File: config.mk
export PLATFORM = asap7
export DESIGN_NAME = i2s_dac_tx
export DESIGN_NICKNAME = d
export VERILOG_FILES = /design/src/rtl/i2s_dac_tx.sv
export SDC_FILE = /design/constraint.sdc
export NUM_CORES = 1
export LEC_CHECK = 0
export BUFFER_PORTS_ARGS = -buffer_cell BUFx2_ASAP7_75t_R
export CORE_MARGIN = 0.75
export CORE_UTILIZATION = 35
export CORNER = TC
export DETAILED_ROUTE_END_ITERATION = 16
export PLACE_DENSITY = 0.64
export SLEW_MARGIN = 20
export SYNTH_ARGS = -nofsm -noshare
export SYNTH_HDL_FRONTEND = slang
export SYNTH_SLANG_ARGS = --single-unit
File: constraint.sdc
# times in ps, capacitances in fF
create_clock -name clk -period 320 [get_ports clk]
set_clock_uncertainty 10 [all_clocks]
set_input_delay 16 -clock clk [delete_from_list [all_inputs] [get_ports clk]]
set_output_delay 16 -clock clk [all_outputs]
set_load 2 [all_outputs]
File: src/rtl/i2s_dac_tx.sv
// I2S transmitter: divides clk into bclk/lrck, latches one left/right ROM sample per
// 32-bit frame and shifts them out MSB-first in standard I2S framing.
module i2s_dac_tx #(
  parameter int BCLK_DIV   = 4,
  parameter int SAMPLE_W   = 8,
  parameter int OFFSET_BIN = 1
) (
  input  logic                clk,
  input  logic                rst_n,
  input  logic [SAMPLE_W-1:0] sample_l,
  input  logic [SAMPLE_W-1:0] sample_r,
  output logic                bclk,
  output logic                lrck,
  output logic                sdata,
  output logic                frame_start
);

  localparam int DIV_W = (BCLK_DIV > 1) ? $clog2(BCLK_DIV) : 1;
  localparam logic [DIV_W-1:0] DIV_LAST = DIV_W'(BCLK_DIV - 1);
  localparam logic [SAMPLE_W-1:0] MSB_MASK =
    (OFFSET_BIN != 0) ? (SAMPLE_W'(1) << (SAMPLE_W - 1)) : '0;

  logic [DIV_W-1:0] div_cnt;
  logic [4:0]       bit_idx;
  logic [4:0]       bit_nxt;
  logic             div_wrap;
  logic             fall_evt;
  logic [15:0]      slot_l;
  logic [15:0]      slot_r;
  logic [30:0]      frame_sr;

  assign div_wrap = (div_cnt == DIV_LAST);
  assign fall_evt = div_wrap & bclk;
  assign bit_nxt  = bit_idx + 5'd1;

  // Samples are left-justified in a 16-bit slot; low bits pad with zeros.
  assign slot_l = 16'(sample_l ^ MSB_MASK) << (16 - SAMPLE_W);
  assign slot_r = 16'(sample_r ^ MSB_MASK) << (16 - SAMPLE_W);

  always_ff @(posedge clk or negedge rst_n) begin
    if (!rst_n) begin
      div_cnt     <= '0;
      bclk        <= 1'b0;
      bit_idx     <= 5'd31;
      lrck        <= 1'b0;
      sdata       <= 1'b0;
      frame_start <= 1'b0;
      frame_sr    <= '0;
    end else begin
      div_cnt     <= div_wrap ? '0 : div_cnt + DIV_W'(1);
      frame_start <= 1'b0;
      if (div_wrap) begin
        bclk <= ~bclk;
      end
      if (fall_evt) begin
        bit_idx <= bit_nxt;
        // lrck leads each slot's MSB by one bit, as I2S requires.
        lrck    <= (bit_nxt >= 5'd15) && (bit_nxt <= 5'd30);
        if (bit_idx == 5'd31) begin
          sdata       <= slot_l[15];
          frame_sr    <= {slot_l[14:0], slot_r};
          frame_start <= 1'b1;
        end else begin
          sdata    <= frame_sr[30];
          frame_sr <= {frame_sr[29:0], 1'b0};
        end
      end
    end
  end

endmodule
Word level (Yosys, flattened, before mapping)
Index checks and enable logic that the tools add are counted.

operators by class
  add/sub/neg operators = 2
  $lt $le $gt $ge = 2
  eq/ne operators = 2
  muxes and demuxes = 5
  bitwise operators = 4
  reduce and logical (&&, ||, !) cells = 1

operators by type and width
  operator             number
  $mux 31              1
  $add 5x1->5 const B  1
  $eq 5x5->1 const B   1
  $ge 5x4->1 const B   1
  $le 5x5->1 const B   1
  $mux 1               3
  $not 1->1            3
  $add 2x1->2 const B  1
  $eq 2x2->1 const B   1
  $mux 2               1
  $and 1x1->1          1
  $logic_and 1x1->1    1

storage, ports and cells
  flip-flop bits (word level) = 42
  input port bits = 18
  output and inout port bits = 4
  logic and storage cells = 23

Logic depth before layout (Yosys ltp)
Gate-level depths: netlist of the first run.

  depth in word-level cells = 3
  mapped depth = 5
  gate-level depth less buffers = 3

Least setup slack after synthesis of the first run
Ideal clock, no wire load.

  path type = reg-to-reg
  from = reg bit_idx[0]
  to = reg frame_sr[12]
  setup time = 28.5 ps
  arrival time = 213.6 ps
  required time = 281.5 ps
  path slack = 67.8 ps
  stages on the path, launching flop included = 6
  buffers on the path = 2
  clock period less this slack = 252.2 ps
  cell sequence = DFFASRHQNx1 -> OR5x1 -> BUFx6f -> BUFx12f -> OA21x2 -> AOI22x1

between the ends
  cells in the longest elaborated chain, start to end = 2

RTL lines
  item                      RTL line  RTL
  start: declaration        24        logic [4:0] bit_idx;
  start signal: assignment  56        bit_idx <= bit_nxt;
  $eq 5x5->1                59        if (bit_idx == 5'd31) begin
  $mux 31                   59
  end signal: assignment    61        frame_sr <= {slot_l[14:0], slot_r};
  end signal: assignment    65        frame_sr <= {frame_sr[29:0], 1'b0};
  end: declaration          30        logic [30:0] frame_sr;

No other way between the ends.
A chain may end at the register's enable or synchronous reset.

Worst setup path after layout of the first run
  from = reg bit_idx[0]
  to = reg bit_idx[4]

between the ends
  cells in the longest elaborated chain, start to end = 1

RTL lines
  item         RTL line  RTL
  $add 5x1->5  34        assign bit_nxt = bit_idx + 5'd1;

No other way between the ends.

==> impl_metrics.csv, run 1 <==
group,metric,value,unit
status,outcome,"complete, no violations",
floorplan,die_area,97.6,sq um
sta,fin_crit,259,ps
clock_network,cts_resized,0,
synth,synth_warnings,1,
synth,synth-seq-cells,34,
sta,drv_slew,0,
clock_network,clock_latency,52,ps
synth,ys_seq_area_share,52.4,%
sta,fmax,3850,MHz
placement,gp_congestion,0.510,
sta,fin_setup_tns,0,ps
detailed_routing,detail-route-antenna-nets,0,
clock_network,numCtsBuffers,5,
detailed_routing,dr_wl_m4,21,microns
detailed_routing,wl_per_cell,1.38,microns
sta,rsz0062_at_grt,"no",
grt,grt_util_m2,12.3,%
floorplan,start_util,36.3,%
clock_network,cts-htree-levels,2,
floorplan,dieHeight,9.88,microns
sta,tightest_slew,132,ps
detailed_routing,routed-wl-m3,195,microns
worst_hold_path,worstHoldPathType,"input port to flip-flop",
clock_network,cts_max_path_buffers,2,
final_layout,seq_area,12.9,sq um
final_layout,multiInputGateArea,10.2,sq um
detailed_routing,firstDrtPassIters,3,
sta,finalSetupViolCount,0,
pwr,vdd_drop_max,1840,uV
detailed_routing,m2Wirelength,167,microns
synth,synth_cell_types,27,
synth,synth_area,24.6,sq um
setup_path,startpoint_type,"flip-flop",
grt,grt_pass1_vias,1601,
grt,grtUsagem4,1.82,%
clock_network,cts_root_buf,"BUFx2",
grt,grt_max_degree,37,
detailed_routing,vias,1624,
clock_network,cts_tree,"done",
sta,maxSlewHeadroom,58.6,%
setup_path,crit_arrival,284,ps
sta,finalCritPeriodShare,81.1,%
placement,port_buffers,21,
placement,hpwl,240,microns
synth,syn_inst,137,
setup_path,end_kind,"flip-flop",
pwr,p_leak,23.4,nW
grt,grt_use_total,5.48,%
final_layout,layout_common_cells,"60 x BUFx2, 34 x DFFASRHQNx1, 34 x TIEHIx1",
detailed_routing,routed_wl,394,microns
clock_network,clock-sinks,34,
final_layout,fill_cells,369,
grt,grt_util_m3,10.8,%
final_layout,n_antenna_cell,0,
setup_path,r2r_cells,3,
setup_path,crit_fanout,5,
synth,postSynthAreaPerCell,0.179,sq um
pwr,powerDensity,5650,nW/um^2
floorplan,core.rowCount,30,
grt,grt_pass1_wl,687,microns
floorplan,core-area,67.8,sq um
floorplan,pin_count,22,
sta,whs,3.44,ps
sta,hold_viol,0,
final_layout,syn2layout_area_growth,29.7,%
detailed_routing,drtIter0Drc,39,
floorplan,dieWidth,9.88,microns
final_layout,drive_gt1_share,40.3,%
final_layout,final_common_cell,"BUFx2",
setup_path,required,344,ps
final_layout,fin_nets,243,
setup_path,crit_type,"flip-flop to flip-flop",
run,cap_violations,0,
worst_hold_path,hold_depth,5,
clock_network,path_clk_slew,34,ps
grt,busiest_layer,"M2",
detailed_routing,viasPerCell,5.68,
detailed_routing,drc,0,
grt,gr-total-overflow,0,
-- cells in the mapped netlist --
master       number  area, sq um
OAI21x1           2        0.233
TIEHIx1           1       0.0437
OR2x2             8        0.700
NOR3x1            1        0.160
AND2x2            4        0.350
OR3x2             1        0.102
AO22x2            2        0.292
AO22x1            1        0.131
AOI22x1           2        0.292
NAND2x1           4        0.350
OA21x2            5        0.510
OR3x1             3        0.262
BUFx6f            2        0.292
AOI221x1         11         2.25
OR5x1             2        0.233
XNOR2x2           1        0.160
BUFx2             3        0.219
XOR2x2            4        0.642
DFFASRHQNx1      34         12.9
NOR3x2            1        0.292
OAI22x1           8         1.17
AO21x1            1       0.0875
INVx1             9        0.394
AND3x1           11        0.962
NOR2x1           12         1.05
BUFx3             3        0.262
BUFx12f           1        0.262
-- layer usage --
layer	part of all wire, %	up-vias
M7	0	-
M6	0	0
M5	2.5	0
M4	5.3	20
M3	49	50
M2	42	932
M1	-	622
-- final timing paths --
check | startpoint | slack [ps] | end
worst max-delay path | bit_idx[0] | 61 | bit_idx[4]
worst min-delay path | sample_r[1] | 3 | frame_sr[9]
worst max register to register | bit_idx[0] | 61 | bit_idx[4]
worst min register to register | frame_sr[18] | 44 | frame_sr[18]
max in group asynchronous | rst_n | 229 | frame_sr[18]
min in group asynchronous | rst_n | 14 | bit_idx[4]
-- layout make-up --
cell class / count / area share, %
inverters: 9 / 1.24
multi-input cells: 84 / 32.1
repair buffers: 57 / 13.5
well taps: 60 / 5.49
flip-flops and latches: 34 / 40.4
tie cells: 34 / 4.67
clock buffers: 8 / 2.56
-- through the flow --
step	std cells	setup slack (ps)	power (mW)	instance area [sq um]	util, %
5_1_grt	286	53.7	0.186	31.9	47.0
3_5_place_dp	245	64.9	0.0923	28.6	42.3
2_1_floorplan	170	67.8	0.0859	26.0	-
6_report	286	60.6	0.180	31.9	47.0
3_3_place_gp	245	67.4	0.0923	28.6	42.3
4_1_cts	286	60.2	0.181	31.9	47.0
-- state kept, by name (all words and copies together), names as in the netlist --
name         flops
frame_sr        23
bit_idx          5
frame_start      1
lrck             1
div_cnt          2
bclk             1
sdata            1
-- worst max-delay path: stages, from the launching register on --
cell	delay, ps
DFFASRHQNx1	89
OR5x1	69
OR3x1	39
XOR2x2	35
-- logic make-up after synthesis --
group | share of synthesized area, %
AO/OA/AOI/OAI | 20.2
flip-flops | 52.4
other | 0.178
buffers and inverters | 5.81
AND/OR/NAND/NOR | 18.1
XOR/XNOR | 3.26
-- power breakdown --
group	switching, mW	leakage (nW)	internal (mW)
combinational	0.00820	17.0	0.00793
sequential	0	5.53	0.0801
clock	0.0415	0.955	0.0423
-- timing repair --
action                                 CTS  global route
setup buffers                            0             0
hold buffers                            33             0
endpoints found under the hold margin   45             0
(Power assumes the default switching activity.)
==> run 2: changes to the inputs <==
--- a/config.mk
+++ b/config.mk
@@ -10,7 +10,7 @@
 export CORE_UTILIZATION = 35
 export CORNER = TC
 export DETAILED_ROUTE_END_ITERATION = 16
-export PLACE_DENSITY = 0.64
+export PLACE_DENSITY = 0.66
 export SLEW_MARGIN = 20
 export SYNTH_ARGS = -nofsm -noshare
 export SYNTH_HDL_FRONTEND = slang
==> constraint.sdc (replaced) <==
# times in ps, capacitances in fF
create_clock -name clk -period 230 [get_ports clk]
set_clock_uncertainty 10 [all_clocks]
set_input_delay 11.5 -clock clk [delete_from_list [all_inputs] [get_ports clk]]
set_output_delay 11.5 -clock clk [all_outputs]
set_load 2 [all_outputs]
==> run 2 against run 1 <==
Effect of this change:
- first-iteration DRC count is 41% higher
- maximum frequency is 16% higher
- sequential share of layout area is 3.5 points lower
- via count is 10% higher
- core utilization is 4.5 points higher
- largest cell class unchanged
==> impl_metrics.csv, run 2 (synthesis gave the netlist of run 1 again) <==
group,metric,value,unit
clock_network,cts-htree-levels,2,
final_layout,fin_nets,274,
final_layout,layout_common_cells,"63 x BUFx2, 34 x DFFASRHQNx1, 34 x TIEHIx1",
final_layout,n_antenna_cell,0,
pwr,p_leak,30.4,nW
setup_path,end_kind,"flip-flop",
placement,gp_congestion,0.535,
clock_network,clock_latency,51,ps
grt,grt_util_m3,11.7,%
final_layout,fill_cells,336,
grt,grt_util_m2,12.7,%
floorplan,start_util,36.3,%
floorplan,dieWidth,9.88,microns
sta,tightest_slew,137,ps
detailed_routing,routed_wl,434,microns
placement,hpwl,276,microns
setup_path,startpoint_type,"flip-flop",
pwr,total_power,259,uW
sta,whs,3.66,ps
grt,grtUsagem4,2.32,%
floorplan,die_area,97.6,sq um
detailed_routing,detail-route-antenna-nets,0,
pwr,powerDensity,7400,nW/um^2
grt,grt_use_total,5.83,%
sta,hold_viol,0,
worst_hold_path,worstHoldPathType,"input port to flip-flop",
detailed_routing,firstDrtPassIters,2,
run,cap_violations,0,
floorplan,dieHeight,9.88,microns
detailed_routing,vias,1788,
floorplan,pin_count,22,
status,outcome,"complete, no violations",
grt,grt_max_degree,30,
setup_path,required,256,ps
sta,finalSetupViolCount,0,
placement,port_buffers,21,
final_layout,top_register,"frame_sr",
clock_network,cts_tree,"done",
final_layout,drive_gt1_share,47.5,%
grt,grt_pass1_vias,1698,
final_layout,final_common_cell,"BUFx2",
clock_network,path_clk_slew,34,ps
grt,busiest_layer,"M2",
clock_network,clock-sinks,34,
grt,gr-total-overflow,0,
sta,rsz0062_at_grt,"no",
clock_network,cts_max_path_buffers,2,
final_layout,reg_top3,"frame_sr: 23 flops, bit_idx: 5 flops, div_cnt: 2 flops",
worst_hold_path,hold_depth,5,
sta,drv_slew,0,
placement,preCtsSetupSlack,1.95,ps
setup_path,crit_arrival,248,ps
setup_path,r2r_cells,5,
detailed_routing,wl_per_cell,1.37,microns
grt,grt_pass1_wl,734,microns
sta,worst_slack,7.16,ps
sta,fin_crit,223,ps
final_layout,syn2layout_area_growth,42.1,%
clock_network,cts_root_buf,"BUFx2",
final_layout,largest_reg_flops,23,
pwr,vdd_drop_max,2570,uV
setup_path,crit_type,"flip-flop to flip-flop",
sta,fmax,4490,MHz
floorplan,core-area,67.8,sq um
sta,finalCritPeriodShare,96.9,%
detailed_routing,drtIter0Drc,55,
detailed_routing,viasPerCell,5.64,
sta,maxSlewHeadroom,57.3,%
setup_path,crit_fanout,12,
floorplan,core.rowCount,30,
clock_network,numCtsBuffers,5,
detailed_routing,drc,0,
-- run 2: layout make-up --
class | instances | area (sq um) | area share [%]
clock buffer | 8 | 0.889 | 2.55
inverter | 9 | 0.394 | 1.13
multi-input combinational | 84 | 10.2 | 29.3
sequential | 34 | 12.9 | 36.9
tap | 60 | 1.75 | 5.01
tie | 34 | 1.49 | 4.26
timing repair buffer | 88 | 7.29 | 20.9
-- run 2: repair_timing --
action                                  CTS  global route
resized for setup                         0             1
hold buffers                             35             2
endpoints found under the hold margin    47             2
setup buffers                             3             8
endpoints found under the setup margin    1            15
pin swaps                                 0             1
-- run 2: final timing paths --
path	slack, ps	end	from
min	4	frame_sr[25]	sample_l[1]
max	7	frame_sr[11]	bclk
min in group asynchronous	9	bit_idx[0]	rst_n
min reg2reg	44	frame_sr[22]	frame_sr[22]
max in group asynchronous	143	frame_sr[16]	rst_n
max reg2reg	7	frame_sr[11]	bclk
-- run 2: power by group --
group | total, mW | switching (mW) | internal [mW]
clock network | 0.123 | 0.0579 | 0.0655
registers | 0.111 | 0 | 0.111
logic | 0.0238 | 0.0119 | 0.0119
total | 0.259 | 0.0697 | 0.189
-- run 2: worst max-delay path: stages (launching register included) --
cell	delay [ps]
DFFASRHQNx1	74
BUFx3	27
NOR3x1	21
BUFx6f	29
OA21x2	23
AO22x2	20
-- run 2: metrics by stage --
stage / util, % / instances / TNS (ps) / cell area, sq um
global placement: 44.8 / 261 / 0 / 30.3
global route: 51.5 / 317 / 0 / 34.9
detailed placement: 44.8 / 261 / 0 / 30.3
floorplan: - / 170 / -139 / 26.1
finish: 51.5 / 317 / 0 / 34.9
CTS: 50.2 / 307 / 0 / 34.0
-- run 2: metal layers --
layer / part of all wire [%] / wire length (microns) / vias to the layer above
M7: 0 / 0 / -
M5: 2.5 / 11 / 0
M2: 38 / 165 / 998
M3: 51 / 221 / 88
M1: - / - / 684
M4: 8.1 / 35 / 18
M6: 0 / 0 / 0
